**src/rtl/falling_edge_pulse_gen_pkg.sv**
```systemverilog
// Shared types and constants for the falling-edge pulse train generator.
//   state_e     : controller state (idle, low phase, high phase)
//   DefCntW     : default width of the low/high phase length fields
//   DefRepW     : default width of the pulse-count field
//   OIdleLevel  : level driven on O whenever no low phase is in progress
package falling_edge_pulse_gen_pkg;

  typedef enum logic [1:0] {
    StIdle,
    StLow,
    StHigh
  } state_e;

  localparam int unsigned DefCntW = 8;
  localparam int unsigned DefRepW = 4;

  localparam logic OIdleLevel = 1'b1;

endpackage

```
**src/rtl/falling_edge_pulse_gen_phase_timer.sv**
```systemverilog
// Loadable down-counter shared by the low and high phases.
//   clk_i      : clock, posedge
//   rst_ni     : synchronous active-low reset, clears the count
//   load_i     : load load_val_i (takes priority over en_i)
//   load_val_i : value to load (phase length minus one)
//   en_i       : decrement by one; holds at zero, never wraps
//   zero_o     : count is zero, i.e. the current cycle is the last of the phase
module falling_edge_pulse_gen_phase_timer #(
  parameter int unsigned CntW = 8
) (
  input  logic            clk_i,
  input  logic            rst_ni,
  input  logic            load_i,
  input  logic [CntW-1:0] load_val_i,
  input  logic            en_i,
  output logic            zero_o
);

  logic [CntW-1:0] cnt_q, cnt_d;

  always_comb begin
    cnt_d = cnt_q;
    if (load_i) begin
      cnt_d = load_val_i;
    end else if (en_i && (cnt_q != '0)) begin
      cnt_d = cnt_q - CntW'(1);
    end
  end

  always_ff @(posedge clk_i) begin
    if (!rst_ni) begin
      cnt_q <= '0;
    end else begin
      cnt_q <= cnt_d;
    end
  end

  assign zero_o = (cnt_q == '0);

endmodule

```
**src/rtl/falling_edge_pulse_gen.sv**
```systemverilog
// Programmable active-low pulse train generator.
//   clk         : clock, all logic on posedge
//   reset       : synchronous active-low reset
//   start       : begin a train (sampled only while idle)
//   low_len     : cycles O is low per pulse (0 treated as 1), latched on start
//   high_len    : cycles O is high after each low phase (0 treated as 1), latched on start
//   num_pulses  : pulses per train, latched on start; 0 just returns done
//   abort       : end the train immediately while busy, without done
//   O           : registered waveform, idle high
//   fall_strobe : registered, high in the first low cycle of each pulse
//   busy        : train in progress
//   done        : one-cycle pulse on normal completion
module falling_edge_pulse_gen
  import falling_edge_pulse_gen_pkg::*;
#(
  parameter int unsigned CNT_W = DefCntW,
  parameter int unsigned REP_W = DefRepW
) (
  input  logic             clk,
  input  logic             reset,
  input  logic             start,
  input  logic [CNT_W-1:0] low_len,
  input  logic [CNT_W-1:0] high_len,
  input  logic [REP_W-1:0] num_pulses,
  input  logic             abort,
  output logic             O,
  output logic             fall_strobe,
  output logic             busy,
  output logic             done
);

  state_e           state_q, state_d;
  logic             o_q, o_d;
  logic             fs_q, fs_d;
  logic             busy_q, busy_d;
  logic             done_q, done_d;
  logic [CNT_W-1:0] low_q, low_d;
  logic [CNT_W-1:0] high_q, high_d;
  logic [REP_W-1:0] num_q, num_d;
  logic [REP_W-1:0] pcnt_q, pcnt_d;

  logic             tmr_load;
  logic [CNT_W-1:0] tmr_val;
  logic             tmr_en;
  logic             tmr_zero;

  logic [CNT_W-1:0] low_eff;
  logic [CNT_W-1:0] high_eff;

  // Zero-length phases are stretched to one cycle so every pulse has a real edge.
  assign low_eff  = (low_len == '0) ? CNT_W'(1) : low_len;
  assign high_eff = (high_len == '0) ? CNT_W'(1) : high_len;

  falling_edge_pulse_gen_phase_timer #(
    .CntW (CNT_W)
  ) u_phase_timer (
    .clk_i      (clk),
    .rst_ni     (reset),
    .load_i     (tmr_load),
    .load_val_i (tmr_val),
    .en_i       (tmr_en),
    .zero_o     (tmr_zero)
  );

  always_comb begin
    state_d  = state_q;
    o_d      = o_q;
    fs_d     = 1'b0;
    busy_d   = busy_q;
    done_d   = 1'b0;
    low_d    = low_q;
    high_d   = high_q;
    num_d    = num_q;
    pcnt_d   = pcnt_q;
    tmr_load = 1'b0;
    tmr_val  = '0;
    tmr_en   = 1'b0;

    case (state_q)
      StIdle: begin
        o_d    = OIdleLevel;
        busy_d = 1'b0;
        if (start) begin
          if (num_pulses == '0) begin
            done_d = 1'b1;
          end else begin
            low_d    = low_eff;
            high_d   = high_eff;
            num_d    = num_pulses;
            pcnt_d   = REP_W'(1);
            state_d  = StLow;
            o_d      = ~OIdleLevel;
            fs_d     = 1'b1;
            busy_d   = 1'b1;
            tmr_load = 1'b1;
            tmr_val  = low_eff - CNT_W'(1);
          end
        end
      end

      StLow: begin
        if (abort) begin
          state_d = StIdle;
          o_d     = OIdleLevel;
          busy_d  = 1'b0;
        end else if (tmr_zero) begin
          state_d  = StHigh;
          o_d      = OIdleLevel;
          tmr_load = 1'b1;
          tmr_val  = high_q - CNT_W'(1);
        end else begin
          tmr_en = 1'b1;
        end
      end

      StHigh: begin
        if (abort) begin
          state_d = StIdle;
          o_d     = OIdleLevel;
          busy_d  = 1'b0;
        end else if (tmr_zero) begin
          if (pcnt_q == num_q) begin
            // Last high phase finished: train complete.
            state_d = StIdle;
            o_d     = OIdleLevel;
            busy_d  = 1'b0;
            done_d  = 1'b1;
          end else begin
            state_d  = StLow;
            o_d      = ~OIdleLevel;
            fs_d     = 1'b1;
            pcnt_d   = pcnt_q + REP_W'(1);
            tmr_load = 1'b1;
            tmr_val  = low_q - CNT_W'(1);
          end
        end else begin
          tmr_en = 1'b1;
        end
      end

      default: begin
        state_d = StIdle;
        o_d     = OIdleLevel;
        busy_d  = 1'b0;
      end
    endcase
  end

  always_ff @(posedge clk) begin
    if (!reset) begin
      state_q <= StIdle;
      o_q     <= OIdleLevel;
      fs_q    <= 1'b0;
      busy_q  <= 1'b0;
      done_q  <= 1'b0;
      low_q   <= '0;
      high_q  <= '0;
      num_q   <= '0;
      pcnt_q  <= '0;
    end else begin
      state_q <= state_d;
      o_q     <= o_d;
      fs_q    <= fs_d;
      busy_q  <= busy_d;
      done_q  <= done_d;
      low_q   <= low_d;
      high_q  <= high_d;
      num_q   <= num_d;
      pcnt_q  <= pcnt_d;
    end
  end

  assign O           = o_q;
  assign fall_strobe = fs_q;
  assign busy        = busy_q;
  assign done        = done_q;

endmodule

```
**config.mk**
```make
export PLATFORM = ihp-sg13g2
export DESIGN_NAME = falling_edge_pulse_gen
export DESIGN_NICKNAME = d
export VERILOG_FILES = /design/src/rtl/falling_edge_pulse_gen_pkg.sv /design/src/rtl/falling_edge_pulse_gen_phase_timer.sv /design/src/rtl/falling_edge_pulse_gen.sv
export SDC_FILE = /design/constraint.sdc
export NUM_CORES = 1
export LEC_CHECK = 0
export BUFFER_PORTS_ARGS = -buffer_cell sg13g2_buf_2
export CORE_MARGIN = 20
export CORE_UTILIZATION = 40
export DETAILED_ROUTE_END_ITERATION = 8
export PLACE_DENSITY = 0.61
export SETUP_SLACK_MARGIN = 0.1
export SLEW_MARGIN = 20
export SYNTH_ARGS = -nofsm -noshare
export SYNTH_HDL_FRONTEND = slang
export SYNTH_HIERARCHICAL = 1
export SYNTH_SLANG_ARGS = --single-unit
```
**constraint.sdc**
```tcl
create_clock -name clk -period 1.8 [get_ports clk]
set_clock_uncertainty 0.2 [all_clocks]
set_input_delay 0.45 -clock clk [delete_from_list [all_inputs] [get_ports clk]]
set_output_delay 0.45 -clock clk [all_outputs]
set_load 0.005 [all_outputs]
```
==> After elaboration in Yosys (flattened, before gate mapping) <==
Cells that the tools add are included.
{ "op_classes": {"eq_ne": 12, "n_addsub": 5, "shift": 0, "mul": 0, "bitwise_logic": 1, "n_div": 0, "reduce_logical": 15, "n_mux": 55, "magnitude_cmp": 0} }
{ "ops": {"columns": ["op", "n"], "rows": [
  ["$mux W8", 11],
  ["$sub A8 B1 Y8 const B", 4],
  ["$mux W1", 25],
  ["$logic_not A8 Y1", 3],
  ["$pmux W8 S3", 1],
  ["$mux W4", 5],
  ["$mux W2", 6],
  ["$ne A2 B2 Y1 const B", 6],
  ["$ne A3 B3 Y1 const B", 3],
  ["$pmux W1 S3", 3],
  ["$pmux W4 S2", 1],
  ["$reduce_bool A8 Y1", 1],
  ["$pmux W2 S3", 1],
  ["$reduce_and A3 Y1", 2],
  ["$reduce_and A6 Y1", 1],
  ["$add A4 B1 Y4 const B", 1],
  ["$eq A4 B4 Y1", 1],
  ["$logic_not A4 Y1", 1],
  ["$pmux W1 S2", 2],
  ["$reduce_and A4 Y1", 1],
  ["$reduce_bool A2 Y1", 2],
  ["$eq A2 B1 Y1 const B", 1],
  ["$eq A2 B2 Y1 const B", 1],
  ["$logic_not A2 Y1", 1],
  ["other kinds (4)", 4]
]} }
{ "word_totals": {"latchBits": 0, "out_inout_bits": 4, "romBits": 0, "elab_cells": 98, "regBits": 38, "ram_bits": 0, "mem_count": 0, "in_bits": 24} }

==> Logic depth before layout (Yosys ltp) <==
Gate-level depths: netlist (run 1).
{ "logic_depth": {"word_depth": 7, "ltp_mapped": 12, "depth_no_buf": 11} }

==> Cells and area by module <==
Netlist (run 1), hierarchy kept.
{ "modules_own_cells": {"columns": ["mod", "area_per_inst_um2", "instances", "seq_area_each_um2", "cells_per_inst"], "rows": [
  ["falling_edge_pulse_gen", 3452.5, 1, 1469.7, 226],
  ["falling_edge_pulse_gen_phase_timer", 879.9, 1, 391.9, 59]
]} }

==> Least setup slack after synthesis (run 1) <==
Ideal clock, no wire load.
{ "synth_path": {"path_kind": "flip-flop to flip-flop", "from": "reg u_phase_timer.cnt_q[1]", "to": "reg u_phase_timer.cnt_q[0]", "setup_slack_ns": -0.176, "synth_period_minus_slack_ns": 1.976, "arrival_time_ns": 1.646, "setup_ns": 0.129, "path_buffers": 1, "stages_incl_launch_ff": 12, "t_required_ns": 1.471, "path_cell_list": "dfrbpq_1 nor2_2 nand4_1 nor2_1 nand2b_1 nor2_2 and2_1 buf_4 or3_1 inv_1 o21ai_1 a21oi_1"} }
{ "synth_between": {"word_cells_on_any_way": 18, "classes_between": "mux: 14; reduce/logical: 4"} }
{ "synth_lines": {"columns": ["item", "line_no", "text"], "rows": [
  ["start, declared", "falling_edge_pulse_gen_phase_timer.sv:19", "logic [CntW-1:0] cnt_q, cnt_d;"],
  ["start signal, assigned", "falling_edge_pulse_gen_phase_timer.sv:34", "cnt_q <= cnt_d;"],
  ["$logic_not A8 Y1 (*)", "falling_edge_pulse_gen_phase_timer.sv:38", "assign zero_o = (cnt_q == '0);"],
  ["net tmr_zero", "falling_edge_pulse_gen.sv:45", "logic tmr_zero;"],
  ["$mux W1 (on tied branches)", "falling_edge_pulse_gen.sv:121, falling_edge_pulse_gen.sv:106", null],
  ["$mux W1 (on tied branches)", "falling_edge_pulse_gen.sv:117, falling_edge_pulse_gen.sv:102", null],
  ["$pmux W1 S3 (*)", "falling_edge_pulse_gen.sv:79", "case (state_q)"],
  ["net tmr_load", "falling_edge_pulse_gen.sv:42", "logic tmr_load;"],
  ["$mux W8 / $reduce_bool A2 Y1 (equally long branches)", null, null]
]} }
The timed path passes the listed nets; every way through them passes the cells marked *.
A chain may end at the register's enable or synchronous reset.

==> Worst setup path in the final report (run 1) <==
{ "layout_path": {"from": "reg u_phase_timer.cnt_q[3]", "to": "reg u_phase_timer.cnt_q[2]"} }
Same word-level chain as after synthesis.

==> summary.txt, run 1 <==
STA
  • RSZ-0062 raised after global routing: true
  • Setup TNS: 0 ns
  • Fmax achieved: between 500 and 600 MHz
  • Final Max Slew Viols: 0
  • Max-fanout violation count: 0
  • Slew @ Worst Pin: between 0.15 and 0.2 ns
  • Crit path time final: between 1.5 and 2 ns
  • Hold Vio Cnt, Final: 0
  • Final setup vio count: 0
  • Slew headroom: roughly 90%
  • Crit share post-route: between 90% and 100%

Worst hold path
  • Hold Path Class: flop to flop

Floorplan
  • Die X: 144 um
  • Die area: 20,800 um2
  • Row count: 26
  • IO Pins: 28
  • Vert. Die Dim: approximately 140 um
  • Core Region: around 10,000 um2
  • TAP cells: 0
  • Starting density of the core: a little over two fifths

Clock tree
  • Clock buffer depth: 2
  • CTS buffer count: 9
  • TritonCTS clock tree: built
  • H-Tree Depth: 3
  • Sink Count: 38
  • Root Buffer: buf_4
  • Hold_buf cts: 0
  • Clock insertion delay at the later pin of the skew report: around 0.23 ns
  • Clk pin slew, worst setup/hold paths: about 0.04 ns

Layout
  • Nets: between 400 and 500
  • Util after Layout: about half
  • # fillers: between 600 and 700
  • Area grow syn2layout: 18.2%
  • Non-Filler Instances: between 300 and 400
  • Fraction of layout cells with a size suffix above 1: between 10% and 20%
  • Diode count: 0

Detailed routing
  • Wire per inst: slightly above 20 um
  • Initial DRT Pass Iterations: 4
  • Vias per inst: roughly 5.6
  • Via Count: between 2,000 and 2,500
  • Detail Route Antenna Nets: 0
  • Number of remaining DRC errors: 0
  • Total routed wirelength: slightly below 8000 um
  • DR iter-0 viols: 75

Yosys
  • Synth Cell Area: roughly 4300 um2
  • Register bit total from synthesis: 38
  • Synth Area per Inst: approximately 15 um2
  • Mapped Cells: approximately 290
  • Post-synth cell types: 34
  • Ys Warns: 4
  • Register area share after synthesis: 43.0%
  • Ys flop type: dfrbpq_1

Placement
  • Routability Congestion: between 0.5 and 0.6
  • Dpl hpwl: roughly 6300 um
  • IO buf count: 27
  • DP Cell Count: about 360

Worst setup path
  • Worst Path Max Fanout: 5
  • WP data arrival: approximately 1.6 ns
  • WS Path Type: flop to flop
  • Startpoint class of the critical path: flop
  • Reg2reg setup slack: between 0.1 and 0.15 ns
  • Req. time, crit path: 1.71 ns
  • Crit. End Element: flop

Global routing
  • Gr usage total: approximately 5.4%
  • GRT overflow: 0
  • Number of global-route vias before repair: between 2,000 and 2,500
  • Pin count of the biggest net entering global routing: 9
  • Initial antenna violation count: 0
  • Global-route wire length before repair: between 10,000 and 15,000 um

Pwr
  • PwrDens: about 420 nW/um2
  • P_leak: 0.334 uW
  • Peak supply drop: between 6000 and 7000 uV
  • Total power: about 2100 uW

Job
  • Max Cap Violations: 0

Run status
  • Outcome: finished, final reports clean
## placed cells by master (no fill, tap or decap), types with 2 or more instances in the layout
cell type,count
a21oi_1,33
a22oi_1,10
and2_1,5
and3_1,3
buf_1,33
buf_2,29
buf_4,9
buf_8,2
dfrbpq_1,36
dfrbpq_2,2
inv_1,8
nand2_1,47
nand2b_1,13
nand3_1,10
nand3b_1,2
nand4_1,8
nor2_1,11
nor2_2,5
nor2b_1,3
nor2b_2,3
nor3_1,12
nor4_1,2
nor4_2,3
o21ai_1,22
or3_2,2
or4_1,4
tiehi,38
xnor2_1,11
xor2_1,10
## layer usage
metal | routed length (um) | vias to the layer above | track usage, %
Metal5 | 2 | - | 0
Metal2 | 4220 | 930 | 13.2
Metal4 | 101 | 2 | 0
Metal3 | 3620 | 28 | 8.93
Metal1 | - | 1185 | -
## cell usage after synthesis, drive strengths merged, types with 2 or more instances
cell type | count | area share, %
nand3b | 2 | 0.59
nand4 | 8 | 2.0
or3 | 3 | 0.92
nand2 | 48 | 8.1
o21ai | 22 | 4.6
dfrbpq | 38 | 43
nor2 | 16 | 3.0
and2 | 6 | 1.3
nand3 | 10 | 2.1
or4 | 4 | 1.3
xnor2 | 11 | 3.7
nor3 | 13 | 2.9
inv | 7 | 0.88
tiehi | 2 | 0.34
nand2b | 13 | 2.7
xor2 | 10 | 3.4
a22oi | 10 | 2.5
a21oi | 33 | 6.9
buf | 11 | 4.2
nor2b | 6 | 1.4
nor4 | 5 | 2.0
and3 | 3 | 0.88
## final timing paths
kind,from,to,cells past startpoint
hold / removal,num_q[3],num_q[3],2
setup reg to reg,u_phase_timer/cnt_q[3],u_phase_timer/cnt_q[2],11
setup / recovery,u_phase_timer/cnt_q[3],u_phase_timer/cnt_q[2],11
hold reg to reg,num_q[3],num_q[3],2
## flip-flops by register name, indices dropped and copies added (netlist names)
signal / cells
fall_strobe: 1
done: 1
high_q: 8
num_q: 4
low_q: 8
busy: 1
state_q: 2
u_phase_timer/cnt_q: 8
pcnt_q: 4
O: 1
## worst max-delay path, cell delays in order (launching register included)
cell and delay (ns):
dfrbpq_2 0.19, nor2_2 0.09, nand4_1 0.19, nor2_2 0.09
nand2b_1 0.12, nor2_2 0.10, and2_2 0.13, or3_2 0.13
inv_4 0.04, buf_1 0.08, o21ai_1 0.12, a21oi_1 0.06
## report_power, final
part	total, uW	internal (uW)	switching (uW)
Sequential	1280	1240	45.6
Combinational	433	188	245
Clock	422	218	205
## layout make-up
| cell class | instances | area, um2 | area share, % |
|---|---|---|---|
| multi-input combinational | 227 | 2250 | 43.9 |
| sequential | 38 | 1870 | 36.4 |
| timing repair buffer | 59 | 513 | 10.0 |
| tie | 38 | 276 | 5.38 |
| clock buffer | 14 | 167 | 3.26 |
| inverter | 7 | 43.5 | 0.850 |
| clock inverter | 2 | 10.9 | 0.213 |
## cells by family after synthesis
kind of cell | Yosys count | synth area share (%)
AOI/OAI and AO/OA | 67 | 14.6
muxes | 1 | 0.419
and+or+nand+nor | 138 | 29.5
other | 2 | 0.335
DFF | 38 | 43.0
xor gates and xnor gates | 21 | 7.04
buffers and inverters | 18 | 5.11
## per-stage QoR
stage | hold WS (ns) | worst slack [ns] | cell area (um2)
detailed placement | 0.104 | 0.0415 | 4850
finish | 0.113 | 0.127 | 5120
global placement | 0.0982 | 0.0749 | 4850
floorplan | 0.0855 | 0.0113 | 4620
global route | 0.142 | 0.0165 | 5120
CTS | 0.116 | 0.107 | 5050
## what timing repair did
action / in CTS / in global routing
pin swaps: 2 / 12
setup buffers: 1 / 6
endpoints found under the hold margin: 0 / 0
setup endpoints to repair: 2 / 8
gates resized for setup: 0 / 6
(Power assumes the default switching activity.)
==> run 2: changes to the inputs <==
--- a/config.mk
+++ b/config.mk
@@ -6,10 +6,11 @@
 export NUM_CORES = 1
 export LEC_CHECK = 0
 export BUFFER_PORTS_ARGS = -buffer_cell sg13g2_buf_2
+export CORE_ASPECT_RATIO = 0.9
 export CORE_MARGIN = 20
 export CORE_UTILIZATION = 40
 export DETAILED_ROUTE_END_ITERATION = 8
-export PLACE_DENSITY = 0.61
+export PLACE_DENSITY = 0.7
 export SETUP_SLACK_MARGIN = 0.1
 export SLEW_MARGIN = 20
 export SYNTH_ARGS = -nofsm -noshare
==> summary.txt, run 2 (synthesized netlist as in run 1, its figures left out) <==
Floorplan
  • Vert. Die Dim: 139 um (-3.7%)
  • Starting density of the core: 41.9% (-0.63 points)
  • Row count: 25 (-3.8%)
  • TAP cells: 0 (unchanged)
  • IO Pins: 28 (unchanged)
  • Die X: 150 um (+3.9%)
  • Die area: 20,800 um2 (about the same)
  • Core Region: 10,300 um2 (+1.5%)

Layout
  • Fraction of layout cells with a size suffix above 1: 16.3% (+1.0 points)
  • Most frequent cells in the layout: nand2_1 (47), tiehi (38), buf_1 (36)
  • Area of the multi-input gates: 2240 um2 (-0.16%)
  • Diode count: 0 (unchanged)
  • Commonest non-fill, non-tap cell in the layout: nand2_1
  • Area grow syn2layout: 19.7%
  • Reg area: 1870 um2 (+0.19%)
  • Nets: 411 (+1.7%)
  • Largest registers: high_q x8, low_q x8, u_phase_timer/cnt_q x8
  • # fillers: 638 (+2.1%)

Worst setup path
  • Worst Path Max Fanout: 4 (-1)
  • Startpoint class of the critical path: flop
  • Crit. End Element: flop
  • WP data arrival: 1.52 ns (-0.06 ns)
  • WS Path Type: flop to flop
  • Req. time, crit path: 1.70 ns (about the same)

Placement
  • Routability Congestion: 0.517 (+0.27%)
  • IO buf count: 27 (unchanged)
  • Dpl hpwl: 6520 um (+3.5%)
  • Pre-CTS setup slack: 0.0211 ns (-0.0204 ns)

STA
  • Setup TNS: 0 ns (unchanged)
  • Final setup vio count: 0 (unchanged)
  • Hold Vio Cnt, Final: 0 (unchanged)
  • Slew @ Worst Pin: 0.208 ns (+0.0134 ns)
  • Crit path time final: 1.62 ns (-0.0571 ns)
  • Max-fanout violation count: 0 (unchanged)
  • RSZ-0062 raised after global routing: true
  • Worst hold margin: 0.113 ns (-0.000616 ns)
  • Slew headroom: 91.7% (-0.53 points)
  • Crit share post-route: 89.8% (-3.2 points)
  • Final Max Slew Viols: 0 (unchanged)
  • Final worst setup slack: 0.184 ns (+0.0571 ns)
  • Fmax achieved: 619 MHz (+3.5%)

Clock tree
  • H-Tree Depth: 3 (unchanged)
  • Sink Count: 38 (unchanged)
  • Root Buffer: buf_4
  • Clock buffer depth: 2 (unchanged)
  • Clock insertion delay at the later pin of the skew report: 0.23 ns (about the same)
  • CTS buffer count: 9 (unchanged)
  • TritonCTS clock tree: built
  • Hold_buf cts: 0 (unchanged)
  • Clk pin slew, worst setup/hold paths: 0.04 ns (about the same)

Detailed routing
  • DR iter-0 viols: 134 (+79%)
  • Vias per inst: 5.67 (+1.8%)
  • Initial DRT Pass Iterations: 4 (unchanged)
  • Total routed wirelength: 8430 um (+6.1%)
  • Wire per inst: 21.5 um (+4.2%)
  • Via Count: 2,224 (+3.7%)
  • Detail Route Antenna Nets: 0 (unchanged)
  • Number of remaining DRC errors: 0 (unchanged)

Pwr
  • Total power: 2160 uW (+0.96%)
  • P_leak: 0.339 uW (+1.3%)
  • PwrDens: 416 nW/um2 (-0.27%)
  • Peak supply drop: 9540 uV (+53%)

Worst hold path
  • Hold Path Class: flop to flop

Global routing
  • GRT overflow: 0 (unchanged)
  • Global-route wire length before repair: 12,800 um (+0.11%)
  • Pin count of the biggest net entering global routing: 9 (unchanged)
  • Gr usage total: 5.52% (+0.11 points)
  • Initial antenna violation count: 0 (unchanged)
  • Number of global-route vias before repair: 2,227 (-0.80%)

Run status
  • Outcome: finished, final reports clean

Job
  • Max Cap Violations: 0 (unchanged)
==> run 2: cell count changes in the layout (fill, tap and decap cells not counted) <==
cell / change
buf_2: +3
dfrbpq_2: +2
buf_1: +3
buf_4: +1
dfrbpq_1: -2
nor2b_2: -1
nor2b_1: +1
==> run 2: where the power goes <==
group,total (uW),switching [uW],internal (uW)
combinational,450,253,197
sequential,1290,47.1,1240
clock,424,206,218
total,2160,506,1650
==> run 2: per-stage QoR <==
stage | area (um2) | util, % | cells
2_1_floorplan | 4620 | - | 321
3_3_place_gp | 4880 | 47.2 | 365
3_5_place_dp | 4880 | 47.2 | 365
4_1_cts | 5060 | 48.9 | 381
5_1_grt | 5190 | 50.1 | 392
6_report | 5190 | 50.1 | 392
==> run 2: area by class of cell <==
class                   count  share of cell area (%)
clock inverters             2                   0.210
clock buffers              14                    3.22
multi-input cells         227                    43.2
repair buffers             66                    11.1
flip-flops and latches     38                    36.0
tie cells                  38                    5.32
inverters                   7                   0.840
==> run 2: path summary, 6_finish.rpt <==
check	startpoint	endpoint	slack, ns	depth (start not counted)
worst min register to register	num_q[0]	num_q[0]	0.11	2
worst max-delay path	u_phase_timer/cnt_q[4]	pcnt_q[1]	0.18	10
worst min-delay path	num_q[0]	num_q[0]	0.11	2
worst max register to register	u_phase_timer/cnt_q[4]	pcnt_q[1]	0.18	10
==> run 2: what timing repair did <==
action,CTS,global route
setup endpoints to repair,2,7
setup buffers,0,11
gates resized for setup,0,7
pin swaps,1,7
==> run 2: worst max-delay path, stage by stage (launching register included) <==
cell,delay (ns)
dfrbpq_2,0.20
nor2_2,0.08
nand4_1,0.19
nor2_2,0.09
nand2b_1,0.11
nor2_2,0.09
buf_1,0.09
buf_1,0.12
nand3_1,0.15
xor2_1,0.13
nor2_1,0.06
==> run 2: routing by layer <==
metal	GRT usage, %	vias up	routed length [um]
Metal5	0	-	0
Metal4	0	0	117
Metal3	9.50	32	3800
Metal2	12.9	996	4520
Metal1	-	1196	-
==> run 3: changes to the inputs <==
--- a/config.mk
+++ b/config.mk
@@ -9,6 +9,7 @@
 export CORE_ASPECT_RATIO = 0.9
 export CORE_MARGIN = 20
 export CORE_UTILIZATION = 40
+export CTS_BUF_LIST = sg13g2_buf_2 sg13g2_buf_4 sg13g2_buf_8
 export DETAILED_ROUTE_END_ITERATION = 8
 export PLACE_DENSITY = 0.7
 export SETUP_SLACK_MARGIN = 0.1
==> summary.txt, run 3 (synthesized netlist as in run 1, its figures left out) <==
Run status
  • Outcome: finished, final reports clean

Global routing
  • GRT overflow: 0 (unchanged)
  • Initial antenna violation count: 0 (unchanged)
  • Global-route wire length before repair: 12,800 um (-0.23%)
  • Pin count of the biggest net entering global routing: 9 (unchanged)
  • Gr usage total: 5.51% (-0.015 points)
  • Number of global-route vias before repair: 2,224 (-0.13%)

Layout
  • Non-Filler Instances: 392 (unchanged)
  • Fraction of layout cells with a size suffix above 1: 17.6% (+1.3 points)
  • Fin area: 5190 um2 (+0.17%)
  • Largest registers: high_q x8, low_q x8, u_phase_timer/cnt_q x8
  • Area grow syn2layout: 19.9%
  • Diode count: 0 (unchanged)
  • Most frequent cells in the layout: nand2_1 (47), tiehi (38), buf_2 (37)
  • Commonest non-fill, non-tap cell in the layout: nand2_1
  • Nets: 411 (unchanged)

Clock tree
  • TritonCTS clock tree: built
  • Clk pin slew, worst setup/hold paths: 0.04 ns (about the same)
  • CTS buffer count: 9 (unchanged)
  • Sink Count: 38 (unchanged)
  • Root Buffer: buf_4
  • H-Tree Depth: 3 (unchanged)
  • Hold_buf cts: 0 (unchanged)
  • Clock buffer depth: 2 (unchanged)
  • Clock insertion delay at the later pin of the skew report: 0.23 ns (about the same)

Detailed routing
  • Detail Route Antenna Nets: 0 (unchanged)
  • Initial DRT Pass Iterations: 4 (unchanged)
  • Total routed wirelength: 8410 um (-0.34%)
  • Number of remaining DRC errors: 0 (unchanged)
  • DR iter-0 viols: 140 (+4.5%)
  • Via Count: 2,249 (+1.1%)
  • Wire per inst: 21.4 um (-0.34%)
  • Vias per inst: 5.74 (+1.1%)

Worst setup path
  • FF-to-FF End: pcnt_q[3]
  • WS Path Type: flop to flop
  • Reg2reg start: u_phase_timer/cnt_q[4]
  • Crit. End Element: flop
  • Crit. Startpoint: u_phase_timer/cnt_q[4]
  • Setup crit end: pcnt_q[3]
  • Reg2reg path depth: 10 (unchanged)
  • Startpoint class of the critical path: flop
  • WP data arrival: 1.52 ns (about the same)
  • Reg2reg setup slack: 0.19 ns (about the same)
  • Req. time, crit path: 1.71 ns (about the same)
  • Worst Path Max Fanout: 4 (unchanged)

Pwr
  • P_sw: 509 uW (+0.51%)
  • Switching Fraction: 23.3% (-0.14 points)
  • PwrDens: 420 nW/um2 (+0.94%)
  • Total power: 2180 uW (+1.1%)
  • Register share of total power: 58.9% (-0.6 points)
  • Combinational group share of total power: 20.6% (-0.2 points)
  • P_int: 1670 uW (+1.3%)
  • Peak supply drop: 9570 uV (+0.34%)
  • P_leak: 0.338 uW (-0.13%)
  • Clock Power Share: 20.6% (+1.0 points)

STA
  • Fmax achieved: 621 MHz (+0.30%)
  • Max-fanout violation count: 0 (unchanged)
  • Final setup vio count: 0 (unchanged)
  • Crit path time final: 1.61 ns (-0.00483 ns)
  • Final Max Slew Viols: 0 (unchanged)
  • Slew headroom: 91.6% (about the same)
  • Slew @ Worst Pin: 0.210 ns (+0.00217 ns)
  • Setup TNS: 0 ns (unchanged)
  • Crit share post-route: 89.5% (-0.27 points)
  • Hold Vio Cnt, Final: 0 (unchanged)
  • RSZ-0062 raised after global routing: true

Placement
  • Placed instance area: 4880 um2 (unchanged)
  • IO buf count: 27 (unchanged)
  • DP Cell Count: 365 (unchanged)
  • Dpl hpwl: 6520 um (unchanged)
  • Routability Congestion: 0.517 (unchanged)

Floorplan
  • Die X: 150 um (unchanged)
  • Row count: 25 (unchanged)
  • Die area: 20,800 um2 (unchanged)
  • Starting density of the core: 41.9% (unchanged)
  • TAP cells: 0 (unchanged)
  • IO Pins: 28 (unchanged)
  • Core Region: 10,300 um2 (unchanged)
  • Vert. Die Dim: 139 um (unchanged)

Worst hold path
  • Hold Path Class: flop to flop

Job
  • Max Cap Violations: 0 (unchanged)
## run 3: cell count changes in the layout (fill, tap and decap cells not counted)
| cell | before | now |
|---|---|---|
| buf_1 | 36 | 31 |
| buf_2 | 32 | 37 |
## run 3: worst min-delay path by stage
| stage | cells past startpoint | start | endpoint | slack (ns) |
|---|---|---|---|---|
| finish | 2 | num_q[0] | num_q[0] | 0.11 |
| global route | 2 | num_q[0] | num_q[0] | 0.14 |
| CTS | 2 | num_q[0] | num_q[0] | 0.11 |
| detailed placement | 2 | num_q[0] | num_q[0] | 0.10 |
| global placement | 2 | num_q[0] | num_q[0] | 0.1 |
| floorplan | 2 | num_q[0] | num_q[0] | 0.09 |
## run 3: critical path, cell delays in order (launching register included)
cell,delay (ns)
dfrbpq_2,0.20
nor2_2,0.08
nand4_1,0.19
nor2_2,0.09
nand2b_1,0.11
nor2_2,0.09
buf_1,0.09
buf_1,0.12
nand4_1,0.16
xor2_1,0.13
nor2_1,0.05
## run 3: per-layer routing
metal   share of wire (%)  track usage [%]  wire length, um
Metal3                 45             9.50             3800
Metal2                 53             12.8             4430
Metal4                2.1                0              177
Metal5                  0                0                0
## run 3: per-stage QoR
| stage | hold WS, ns | utilization (%) | setup slack, ns |
|---|---|---|---|
| floorplan | 0.0855 | - | 0.0113 |
| finish | 0.113 | 50.2 | 0.189 |
| detailed placement | 0.103 | 47.2 | 0.0211 |
| global route | 0.137 | 50.2 | 0.0909 |
| global placement | 0.100 | 47.2 | 0.0469 |
| CTS | 0.115 | 49.0 | 0.107 |
## run 3: final cells by class
| type | instances | area [um2] |
|---|---|---|
| Clock buffer | 14 | 176 |
| Clock inverter | 2 | 10.9 |
| Fill cell | 638 | 5150 |
| Inverter | 7 | 43.5 |
| Multi-Input combinational cell | 227 | 2240 |
| Sequential cell | 38 | 1870 |
| Tie cell | 38 | 276 |
| Timing Repair Buffer | 66 | 577 |
## run 3: what timing repair did
item | CTS | global route
setup endpoints to repair | 2 | 7
gates resized for setup | 0 | 7
pin swaps | 1 | 7
setup buffers | 0 | 11
## run 3: power groups by stage
stage / Sequential, uW / Clock, uW / Combinational [uW]
after floorplan: 1290 / 0 / 319
after global routing: 1290 / 495 / 493
final: 1290 / 449 / 449
after CTS: 1280 / 464 / 413
after detailed placement: 1300 / 0 / 412
after global placement: 1300 / 0 / 405
